$ cat config.mk
export PLATFORM = ihp-sg13g2
export DESIGN_NAME = rx_quadro
export DESIGN_NICKNAME = d
export VERILOG_FILES = /design/src/rtl/rx_quadro.sv
export SDC_FILE = /design/constraint.sdc
export NUM_CORES = 1
export LEC_CHECK = 0
export CORE_MARGIN = 30
export CORE_UTILIZATION = 50
export DETAILED_ROUTE_END_ITERATION = 6
export DONT_BUFFER_PORTS = 1
export HOLD_SLACK_MARGIN = 0.06
export PLACE_DENSITY_LB_ADDON = 0.2
export SLEW_MARGIN = 5
export SYNTH_ARGS = -nofsm -noshare
export SYNTH_HDL_FRONTEND = slang
export SYNTH_SLANG_ARGS = --single-unit
$ cat constraint.sdc
create_clock -name clk -period 1.3 [get_ports clk]
set_input_delay 0.26 -clock clk [delete_from_list [all_inputs] [get_ports clk]]
set_output_delay 0.26 -clock clk [all_outputs]
set_load 0.01 [all_outputs]
$ cat src/rtl/rx_quadro.sv
// Serial frame receiver: start, DATA_W data bits, INSTR_W instr bits (LSB first), stop; one bit per clk.
// Latency SYNC_STAGES+N+2 clk from start bit to valido/erro_quadro; no backpressure, line is consumed every cycle.
module rx_quadro #(
  parameter int SYNC_STAGES = 2,
  parameter int DATA_W      = 4,
  parameter int INSTR_W     = 4,
  parameter int ERR_CNT_W   = 8
) (
  input  logic                 clk,
  input  logic                 rst,
  input  logic                 info_entrada,
  output logic [DATA_W-1:0]    dado_rx,
  output logic [INSTR_W-1:0]   instrucao_rx,
  output logic                 valido,
  output logic                 erro_quadro,
  output logic                 ocupado,
  output logic [ERR_CNT_W-1:0] erros_total
);

  localparam int N     = DATA_W + INSTR_W;
  localparam int CNT_W = $clog2(N + 1);
  localparam logic [CNT_W-1:0] ULTIMO = CNT_W'(N - 1);

  localparam logic [1:0] OCIOSO        = 2'd0;
  localparam logic [1:0] RECEBE        = 2'd1;
  localparam logic [1:0] PARADA        = 2'd2;
  localparam logic [1:0] AGUARDA_LINHA = 2'd3;

  logic s;

  // Synchroniser resets to the idle-high level so reset never looks like a start bit.
  generate
    if (SYNC_STAGES > 0) begin : g_sync
      logic [SYNC_STAGES-1:0] sync_q;
      always_ff @(posedge clk or negedge rst) begin
        if (!rst) begin
          sync_q <= '1;
        end else begin
          sync_q[0] <= info_entrada;
          for (int i = 1; i < SYNC_STAGES; i++) begin
            sync_q[i] <= sync_q[i-1];
          end
        end
      end
      assign s = sync_q[SYNC_STAGES-1];
    end else begin : g_direto
      assign s = info_entrada;
    end
  endgenerate

  logic [1:0]           state_q, state_d;
  logic [CNT_W-1:0]     cnt_q, cnt_d;
  logic [N-1:0]         shift_q, shift_d;
  logic [DATA_W-1:0]    dado_q, dado_d;
  logic [INSTR_W-1:0]   instr_q, instr_d;
  logic                 valido_q, valido_d;
  logic                 erro_q, erro_d;
  logic [ERR_CNT_W-1:0] errs_q, errs_d;

  always_comb begin
    state_d  = state_q;
    cnt_d    = cnt_q;
    shift_d  = shift_q;
    dado_d   = dado_q;
    instr_d  = instr_q;
    valido_d = 1'b0;
    erro_d   = 1'b0;
    errs_d   = errs_q;
    case (state_q)
      OCIOSO: begin
        if (!s) begin
          state_d = RECEBE;
          cnt_d   = '0;
        end
      end
      RECEBE: begin
        // Shift in at the MSB so the first bit received ends up at bit 0.
        shift_d = {s, shift_q[N-1:1]};
        cnt_d   = cnt_q + 1'b1;
        if (cnt_q == ULTIMO) begin
          state_d = PARADA;
        end
      end
      PARADA: begin
        if (s) begin
          dado_d   = shift_q[DATA_W-1:0];
          instr_d  = shift_q[N-1:DATA_W];
          valido_d = 1'b1;
          state_d  = OCIOSO;
        end else begin
          erro_d  = 1'b1;
          if (!(&errs_q)) begin
            errs_d = errs_q + 1'b1;
          end
          state_d = AGUARDA_LINHA;
        end
      end
      AGUARDA_LINHA: begin
        if (s) begin
          state_d = OCIOSO;
        end
      end
      default: state_d = OCIOSO;
    endcase
  end

  always_ff @(posedge clk or negedge rst) begin
    if (!rst) begin
      state_q  <= OCIOSO;
      cnt_q    <= '0;
      shift_q  <= '0;
      dado_q   <= '0;
      instr_q  <= '0;
      valido_q <= 1'b0;
      erro_q   <= 1'b0;
      errs_q   <= '0;
    end else begin
      state_q  <= state_d;
      cnt_q    <= cnt_d;
      shift_q  <= shift_d;
      dado_q   <= dado_d;
      instr_q  <= instr_d;
      valido_q <= valido_d;
      erro_q   <= erro_d;
      errs_q   <= errs_d;
    end
  end

  assign dado_rx      = dado_q;
  assign instrucao_rx = instr_q;
  assign valido       = valido_q;
  assign erro_quadro  = erro_q;
  assign erros_total  = errs_q;
  assign ocupado      = (state_q == RECEBE) || (state_q == PARADA);

endmodule

Word level (Yosys, flattened, before mapping)
Cells that the tools add are included.

Bits in registers: 34. Input bits: 3. Word-level logic and storage cells: 39.

Add/subtract/negate cells: 2. Equal/unequal tests: 7. Multiplexer cells: 11. Bitwise logic cells: 2. Reduce and logical (&&, ||, !) cells: 8.

Operator list (number): $add 8x1->8 const B (1); $mux 2 (4); $pmux 2 s4 (1); $pmux 4 s2 (1); $reduce_and 8->1 (1); $ne 2x2->1 const B (3); $reduce_and 3->1 (2); $add 4x1->4 const B (1); $eq 2x2->1 const B (2); $eq 4x3->1 const B (1); $mux 1 (4); $mux 4 (1); $reduce_and 2->1 (2); $eq 2x1->1 const B (1); $logic_not 2->1 (1); $not 1->1 (2); $reduce_bool 2->1 (1); $logic_or 1x1->1 (1).

Logic depth before layout (Yosys ltp)
Gate-level depths: netlist of the first run.

Depth after elaboration: 3. Mapped depth: 5. Mapped depth without buffers: 3.

Least setup slack after synthesis of the first run
No wires, ideal clock.

Path kind: register to register. Start: reg errs_q[3], in the netlist erros_total[3]. End: reg errs_q[6], in the netlist erros_total[6]. Data arrival time: 0.775 ns. Data required time: 1.178 ns. Setup slack: 0.403 ns. Cell stages (with the launch flop): 4. Path buffers: 0. Period minus slack after synthesis: 0.897 ns. Cells stage by stage: dfrbpq_1 > nand4_1 > nor3_2 > mux2_1.

Cells in the longest elaborated chain, start to end: 3. Elaborated cells between the ends (all ways): 4. Those cells by class: 1 x add/sub; 1 x bitwise; 2 x reduce/logical.

Ends and longest elaborated chain: from (decl) (RTL line 58) `logic [ERR_CNT_W-1:0] errs_q, errs_d;`; from (signal assigned) (RTL line 125) `errs_q <= errs_d;`; branches (longest 3 deep; another with $add 8x1->8).

Parallel ways; which one is timed is not known. A chain may end at the register's enable or synchronous reset.

Worst setup path in the final report of the first run
Ends and elaborated chain as after synthesis.

==> results of run 1 <==
==> final timing paths <==
kind | start | to | slack [ns] | cells after the start
setup / recovery | erros_total[3]$_DFFE_PN0P_ | erros_total[6]$_DFFE_PN0P_ | 0.22 | 3
hold / removal | info_entrada | g_sync.sync_q[0]$_DFF_PN1_ | 0.09 | 1
setup reg to reg | erros_total[3]$_DFFE_PN0P_ | erros_total[6]$_DFFE_PN0P_ | 0.22 | 3
hold reg to reg | g_sync.sync_q[0]$_DFF_PN1_ | g_sync.sync_q[1]$_DFF_PN1_ | 0.20 | 0
max in group asynchronous | rst | instrucao_rx[1]$_DFFE_PN0P_ | 1.13 | 0
min in group asynchronous | rst | cnt_q[2]$_DFFE_PN0P_ | 0.14 | 0
==> logic make-up (layout without fill, tap and decap cells) <==
logic type | after synthesis | in the layout | share of synthesized area
flip-flops | 34 | 34 | 0.637
AND/OR/NAND/NOR | 31 | 31 | 0.108
multiplexers | 22 | 22 | 0.153
AO/OA/AOI/OAI | 15 | 15 | 0.0548
buffers and inverters | 14 | 30 | 0.0409
XOR/XNOR | 1 | 1 | 0.00555
==> synthesized netlist by cell type <==
cell type,count
inv_1,10
nand3_1,3
buf_4,3
dfrbpq_1,34
mux2_1,21
nor2_1,5
a21oi_1,3
nand2_1,9
nand2b_1,2
nor3_2,2
or3_1,1
nand4_1,2
o21ai_1,10
buf_2,1
a21o_1,2
nor3_1,2
nor2b_1,1
mux2_2,1
and2_1,1
xor2_1,1
or2_2,1
nand3b_1,1
or2_1,1
==> per-layer routing <==
layer	global-route usage	routed length [um]
Metal2	0.0811	1970
Metal3	0.0498	1680
Metal4	0	2
Metal5	0	0
==> area by class of cell <==
type	instances	area [sq um]	share of cell area
clock buffer	9	131	0.0473
clock inverter	6	32.7	0.0118
inverter	10	54.4	0.0197
multi-input combinational	69	842	0.305
sequential	34	1670	0.603
timing repair buffer	5	36.3	0.0131
==> critical path, cell delays in order (launching register included) <==
cell      delay [ns]
dfrbpq_1        0.26
nand4_1         0.34
nor3_2          0.17
mux2_1          0.19
==> per-stage QoR <==
| step | area (sq um) | cells |
|---|---|---|
| after floorplan | 2610 | 117 |
| after global placement | 2600 | 118 |
| after detailed placement | 2600 | 118 |
| after CTS | 2760 | 133 |
| after global routing | 2760 | 133 |
| final | 2760 | 133 |
==> flip-flops by register name (all words and copies together) (netlist names) <==
register and flops:
instrucao_rx 4, g_sync.sync_q 2, cnt_q 4, erros_total 8, erro_quadro 1, valido 1, shift_q 8, dado_rx 4
state_q 2
==> power breakdown <==
group	switching, mW	internal (mW)	total [mW]
Combinational	0.190	0.299	0.489
Clock	0.244	0.267	0.511
Sequential	0.199	1.90	2.09
==> flow_summary.json, run 1 <==
{
  "synthDistinctLibCells": 23,
  "cts_resized": 0,
  "synth_seq_area_share": 0.637,
  "finish.utilization": 0.534,
  "slew_viol_final": 0,
  "fmax_ghz": 0.930,
  "path_clk_slew_ns": 0.04,
  "cts_setup_buffers": 0,
  "hold_class": "in2reg",
  "yosys.area.top_type": "dfrbpq_1",
  "period_needed_ns": 1.08,
  "clock_latency_ns": 0.22,
  "finalSetupViolations": 0,
  "io_buffers": 0,
  "yosysWarnings": 1,
  "wire_per_inst_um": 27.5,
  "cts_buffers": 9,
  "cp_max_fo": 5,
  "tightest_slew_ns": 0.327,
  "netlist_area_sq_mm": 0.00261,
  "layout_commonest_cell": "dfrbpq_1",
  "post-route-drc-count": 0,
  "cp.arrival_ns": 1.18,
  "hold_viol": 0,
  "ir_drop_v": 0.00320,
  "htreeDepth": 3,
  "p_per_area_mw_per_mm2": 1120,
  "drv_fanout": 0,
  "syn2layout_area_growth_pct": 5.62,
  "crit_path_start_kind": "flip-flop",
  "cts_tree": "done",
  "ys_ff_latch": 34,
  "num_vias": 811,
  "required_ns": 1.40,
  "syn_inst": 117,
  "clkSinkCount": 34,
  "gp_congestion": 0.485,
  "cts_buffer_depth": 2,
  "overflow": 0,
  "cts_hold_buffers": 0,
  "fp.dieW_um": 132,
  "pin_count": 22,
  "path_class": "reg2reg",
  "skew_ns": 0.00501,
  "groute.usage.overall": 0.0318,
  "grt_max_degree": 35,
  "rsz0062_at_grt": "no",
  "n_antenna_cell": 0,
  "layout-drive-gt1-share": 0.0977,
  "cellLeakagePower_nw": 163,
  "antenna_found_initial": 0,
  "postRouteWirelength_um": 3650,
  "start_util": 0.506,
  "via_per_inst": 6.10,
  "grt_pass1_vias": 852,
  "grt_pass1_wl_um": 5800,
  "yosys-top-cells-area": "dfrbpq_1 64%, mux2_1 15%, o21ai_1 3.5%",
  "firstDrtPassIters": 4,
  "cts-root-buf": "buf_4",
  "core_sq_mm": 0.00517,
  "drtIter0Drc": 36,
  "syn_nets": 120,
  "hpwl_um": 2640,
  "dieArea_sq_mm": 0.0175,
  "total_power_mw": 3.09,
  "yosysTopAreaCellShare": 0.637,
  "maxCapViolCount": 0,
  "nets": 132,
  "status": "complete, no violations",
  "drtAntennaViolNets": 0,
  "setup_tns_ns": 0,
  "final_cell_mix": "34 x dfrbpq_1, 21 x mux2_1, 16 x inv_1, 10 x o21ai_1",
  "num_rows": 19,
  "endpoint_kind": "flip-flop",
  "taps": 0,
  "whs_ns": 0.0901,
  "n_fill_cell": 282,
  "syn_avg_cell_area_sq_um": 22.3,
  "fin_ws_ns": 0.225,
  "die_h_um": 132,
  "max_slew_margin": 0.869,
  "period_share": 0.827,
  "dp_worst_setup_slack_ns": 0.237
}
(Power assumes the default switching activity.)
==> run 2: changes to the inputs <==
- clock period: 1.3 -> 0.99 ns (I/O delays scaled with it)
==> flow_summary.json, run 2 (same netlist as run 1, synthesis figures left out) <==
{
  "postRouteWirelength_um": 3840,
  "tightest_slew_ns": 0.264,
  "path_class": "reg2out",
  "groute.usage.overall": 0.0326,
  "die_h_um": 132,
  "drtIter0Drc": 24,
  "crit_path_start_kind": "flip-flop",
  "num_vias": 852,
  "hold_class": "in2async",
  "ir_drop_v": 0.00850,
  "grt_pass1_wl_um": 6150,
  "max_slew_margin": 0.895,
  "num_rows": 19,
  "slew_viol_final": 0,
  "start_util": 0.506,
  "maxCapViolCount": 0,
  "io_buffers": 0,
  "setup_tns_ns": 0,
  "dieArea_sq_mm": 0.0175,
  "antenna_found_initial": 0,
  "cp.arrival_ns": 0.73,
  "gp_congestion": 0.488,
  "r2r_cells": 4,
  "fin_ws_ns": 0.0621,
  "cts_buffers": 9,
  "post-route-drc-count": 0,
  "final_cell_mix": "34 x dfrbpq_1, 21 x mux2_1, 16 x inv_1, 11 x buf_4",
  "status": "complete, no violations",
  "dp_worst_setup_slack_ns": 0.106,
  "cp_max_fo": 8,
  "grt_max_degree": 35,
  "cts_tree": "done",
  "drtAntennaViolNets": 0,
  "layout_commonest_cell": "dfrbpq_1",
  "clock_latency_ns": 0.21,
  "core_sq_mm": 0.00517,
  "skew_ns": 0.00435,
  "drv_fanout": 0,
  "required_ns": 0.79,
  "hold_viol": 0,
  "finalSetupViolations": 0,
  "endpoint_kind": "primary output",
  "layout-drive-gt1-share": 0.125,
  "htreeDepth": 3,
  "fmax_ghz": 1.08,
  "firstDrtPassIters": 3,
  "p_per_area_mw_per_mm2": 1440,
  "syn2layout_area_growth_pct": 10.3,
  "whs_ns": 0.0788,
  "cts_buffer_depth": 2,
  "n_antenna_cell": 0,
  "via_per_inst": 5.92,
  "cts-root-buf": "buf_4",
  "path_clk_slew_ns": 0.04,
  "clkSinkCount": 34,
  "taps": 0,
  "rsz0062_at_grt": "no",
  "pin_count": 22,
  "nets": 143,
  "overflow": 0,
  "fp.dieW_um": 132,
  "wire_per_inst_um": 26.7,
  "cellLeakagePower_nw": 161,
  "period_needed_ns": 0.928,
  "hpwl_um": 2800,
  "period_share": 0.937,
  "grt_pass1_vias": 922
}
[run 2: changes by cell type in the layout (fill, tap and decap cells not counted)]
cell,previous run,this run
buf_4,9,11
buf_8,0,1
dlygate4sd3_1,0,1
buf_1,5,10
buf_2,0,2
[run 2: repair_timing]
action,CTS,global route
setup endpoints to repair,1,1
gates resized for setup,1,2
hold endpoints to repair,1,0
pin swaps,1,1
setup buffers,0,0
hold buffers,1,0
[run 2: cell type report]
| type | instances | area [sq um] |
|---|---|---|
| fillers | 259 | 2290 |
| inverters | 10 | 54.4 |
| multi-input cells | 69 | 842 |
| clock buffers | 9 | 131 |
| clock inverters | 6 | 32.7 |
| flip-flops and latches | 34 | 1670 |
| repair buffers | 16 | 160 |
[run 2: worst paths after layout]
kind | from | end | slack [ns]
max | state_q[1]$_DFFE_PN0P_ | ocupado | 0.06
min reg2reg | g_sync.sync_q[0]$_DFF_PN1_ | g_sync.sync_q[1]$_DFF_PN1_ | 0.20
max in group asynchronous | rst | instrucao_rx[3]$_DFFE_PN0P_ | 0.88
min | rst | erros_total[4]$_DFFE_PN0P_ | 0.08
max reg2reg | g_sync.sync_q[1]$_DFF_PN1_ | erros_total[3]$_DFFE_PN0P_ | 0.09
min in group clk | g_sync.sync_q[0]$_DFF_PN1_ | g_sync.sync_q[1]$_DFF_PN1_ | 0.20
[run 2: metal layers]
metal | vias to the layer above | GRT usage | routed length (um)
Metal4 | 0 | 0 | 24
Metal2 | 372 | 0.0856 | 2140
Metal1 | 475 | - | -
Metal5 | - | 0 | 0
Metal3 | 5 | 0.0492 | 1680
[run 2: worst max-delay path, stage by stage (launching register included)]
cell	delay (ns)
dfrbpq_1	0.21
buf_4	0.13
xor2_1	0.17
[run 2: power by group]
| part | internal [mW] | switching, mW |
|---|---|---|
| combinational | 0.465 | 0.287 |
| sequential | 2.49 | 0.240 |
| clock | 0.351 | 0.324 |
[run 2: metrics by stage]
stage	instance area (sq um)	power [mW]	utilization	cells
6_report	2880	4.16	0.558	144
5_1_grt	2880	4.35	0.558	144
4_1_cts	2880	4.20	0.556	144
3_5_place_dp	2700	3.51	0.521	128
3_3_place_gp	2700	3.48	0.521	128
2_1_floorplan	2610	3.29	-	117
==> run 3: changes to the inputs <==
- ABC_AREA: not set -> 1
==> flow_summary.json, run 3 <==
{
  "drv_fanout": 0,
  "yosys.area.top_type": "dfrbpq_1",
  "syn_avg_cell_area_sq_um": 17.4,
  "num_vias": 1039,
  "overflow": 0,
  "syn_inst": 152,
  "wire_per_inst_um": 22.2,
  "multiInputGateArea_sq_um": 789,
  "power_frac_comb": 0.165,
  "ir_drop_v": 0.00732,
  "firstDrtPassIters": 4,
  "synth_seq_area_share": 0.631,
  "final_cell_mix": "33 x dfrbpq_1, 29 x inv_1, 26 x nand2_1, 15 x buf_1, 14 x a21oi_1",
  "syn_nets": 155,
  "synthDistinctLibCells": 21,
  "htreeDepth": 3,
  "yosys-top-cells-area": "dfrbpq_1 63%, nand2_1 7.4%, a21oi_1 4.8%",
  "nets": 181,
  "via_per_inst": 5.71,
  "crit_path_start_kind": "flip-flop",
  "groute.usage.overall": 0.0340,
  "seq_area_sq_mm": 0.00167,
  "gp_congestion": 0.500,
  "start_util": 0.511,
  "num_rows": 19,
  "max_slew_margin": 0.940,
  "hold_viol": 0,
  "dp_worst_setup_slack_ns": 0.0803,
  "clkSinkCount": 34,
  "setup_tns_ns": 0,
  "final_area_sq_mm": 0.00292,
  "p_per_area_mw_per_mm2": 1370,
  "yosysWarnings": 1,
  "grt_pass1_vias": 1034,
  "path_class": "reg2reg",
  "p_int_mw": 3.07,
  "drtAntennaViolNets": 0,
  "taps": 0,
  "startpoint": "erros_total[1]$_DFFE_PN0P_",
  "layout-drive-gt1-share": 0.137,
  "io_buffers": 0,
  "hpwl_um": 2970,
  "cts-root-buf": "buf_4",
  "grt_max_degree": 35,
  "status": "complete, no violations",
  "timing.rr.end": "erros_total[6]$_DFFE_PN0P_",
  "period_share": 0.920,
  "cts_buffers": 9,
  "p_sw_mw": 0.934,
  "fin_ws_ns": 0.0792,
  "die_h_um": 133,
  "ys_ff_latch": 34,
  "dieArea_sq_mm": 0.0176,
  "syn2layout_area_growth_pct": 10.7,
  "hold_class": "in2async",
  "pin_count": 22,
  "required_ns": 1.09,
  "post-route-drc-count": 0,
  "cp.arrival_ns": 1.01,
  "synth_common_cells": "34 x dfrbpq_1, 27 x nand2_1, 23 x inv_1, 14 x a21oi_1, 11 x nor2_1",
  "cts_buffer_depth": 2,
  "timing.rr.start": "erros_total[1]$_DFFE_PN0P_",
  "skew_ns": 0.00234,
  "r2r_cells": 6,
  "yosysMostFrequentCell": "dfrbpq_1",
  "core_sq_mm": 0.00517,
  "finish.utilization": 0.565,
  "antenna_found_initial": 0,
  "clock_latency_ns": 0.21,
  "ys.flop_type": "dfrbpq_1",
  "rsz0062_at_grt": "no",
  "yosysTopAreaCellShare": 0.631,
  "cellLeakagePower_nw": 155,
  "setup.worst_path.end": "erros_total[6]$_DFFE_PN0P_",
  "n_fill_cell": 275,
  "path_clk_slew_ns": 0.04,
  "total_power_mw": 4.00,
  "cts_tree": "done",
  "netlist_area_sq_mm": 0.00264,
  "tightest_slew_ns": 0.151,
  "fmax_ghz": 1.10,
  "p_clk_frac": 0.167,
  "layout_commonest_cell": "dfrbpq_1",
  "finalSetupViolations": 0,
  "slew_viol_final": 0,
  "maxCapViolCount": 0,
  "n_antenna_cell": 0,
  "postRouteWirelength_um": 4050,
  "seqPwrFrac": 0.668,
  "cp_max_fo": 4,
  "placed_area_sq_mm": 0.00272,
  "r2r_setup_slack_ns": 0.08,
  "period_needed_ns": 0.911,
  "endpoint_kind": "flip-flop",
  "drtIter0Drc": 33,
  "grt_pass1_wl_um": 6570,
  "fp.dieW_um": 133,
  "switching_share": 0.233
}
## run 3: critical path, cell delays in order (launching register included)
cell and delay (ns):
dfrbpq_1 0.19, nand2_2 0.07, nor3_2 0.09, buf_1 0.13
nand4_1 0.14, nor3_1 0.12, nor2b_1 0.06
## run 3: area by class of cell
cell class / count / area share
flip-flops and latches: 34 / 0.571
multi-input cells: 88 / 0.270
inverters: 27 / 0.0540
clock inverters: 6 / 0.0112
repair buffers: 18 / 0.0491
clock buffers: 9 / 0.0447
## run 3: cell families (layout without fill, tap and decap cells)
kind of cell	count (synthesis)	count (layout)	synth area share
xor gates and xnor gates	4	4	0.0220
muxes	1	1	0.00687
AOI/OAI and AO/OA	24	24	0.0825
buffers and inverters	30	60	0.0715
DFF	34	34	0.631
and+or+nand+nor	59	59	0.186
## run 3: power groups by stage
stage	logic, mW	clock network [mW]	registers, mW
after floorplan	0.464	0	2.66
after global placement	0.614	0	2.70
after detailed placement	0.642	0	2.71
after CTS	0.674	0.696	2.69
after global routing	0.763	0.753	2.72
final	0.661	0.669	2.67
## run 3: metal layers
layer | vias up | share of wire | global-route usage | wire length [um]
Metal5 | - | 0 | 0 | 0
Metal3 | 15 | 0.42 | 0.0517 | 1710
Metal1 | 565 | - | - | -
Metal2 | 459 | 0.55 | 0.0857 | 2220
Metal4 | 0 | 0.029 | 0.00287 | 119
## run 3: repair_timing
action / in CTS / in global routing
hold buffers: 1 / 0
setup endpoints to repair: 1 / 7
setup buffers: 1 / 2
gates resized for setup: 2 / 2
endpoints found under the hold margin: 1 / 0
pin swaps: 1 / 1
## run 3: how the worst min path moves through the flow
| stage | startpoint | slack (ns) | to | cells after the start |
|---|---|---|---|---|
| after detailed placement | g_sync.sync_q[0]$_DFF_PN1_ | 0.19 | g_sync.sync_q[1]$_DFF_PN1_ | 0 |
| after global routing | rst | 0.07 | erros_total[5]$_DFFE_PN0P_ | 0 |
| after CTS | rst | 0.08 | erros_total[5]$_DFFE_PN0P_ | 0 |
| after global placement | g_sync.sync_q[0]$_DFF_PN1_ | 0.19 | g_sync.sync_q[1]$_DFF_PN1_ | 0 |
| after floorplan | g_sync.sync_q[0]$_DFF_PN1_ | 0.18 | g_sync.sync_q[1]$_DFF_PN1_ | 0 |
| final | rst | 0.08 | erros_total[5]$_DFFE_PN0P_ | 0 |
## run 3: through the flow
| step | std cells | hold WS [ns] |
|---|---|---|
| after floorplan | 152 | 0.184 |
| after global placement | 164 | 0.187 |
| after detailed placement | 164 | 0.188 |
| after CTS | 181 | 0.0815 |
| after global routing | 182 | 0.0652 |
| final | 182 | 0.0792 |
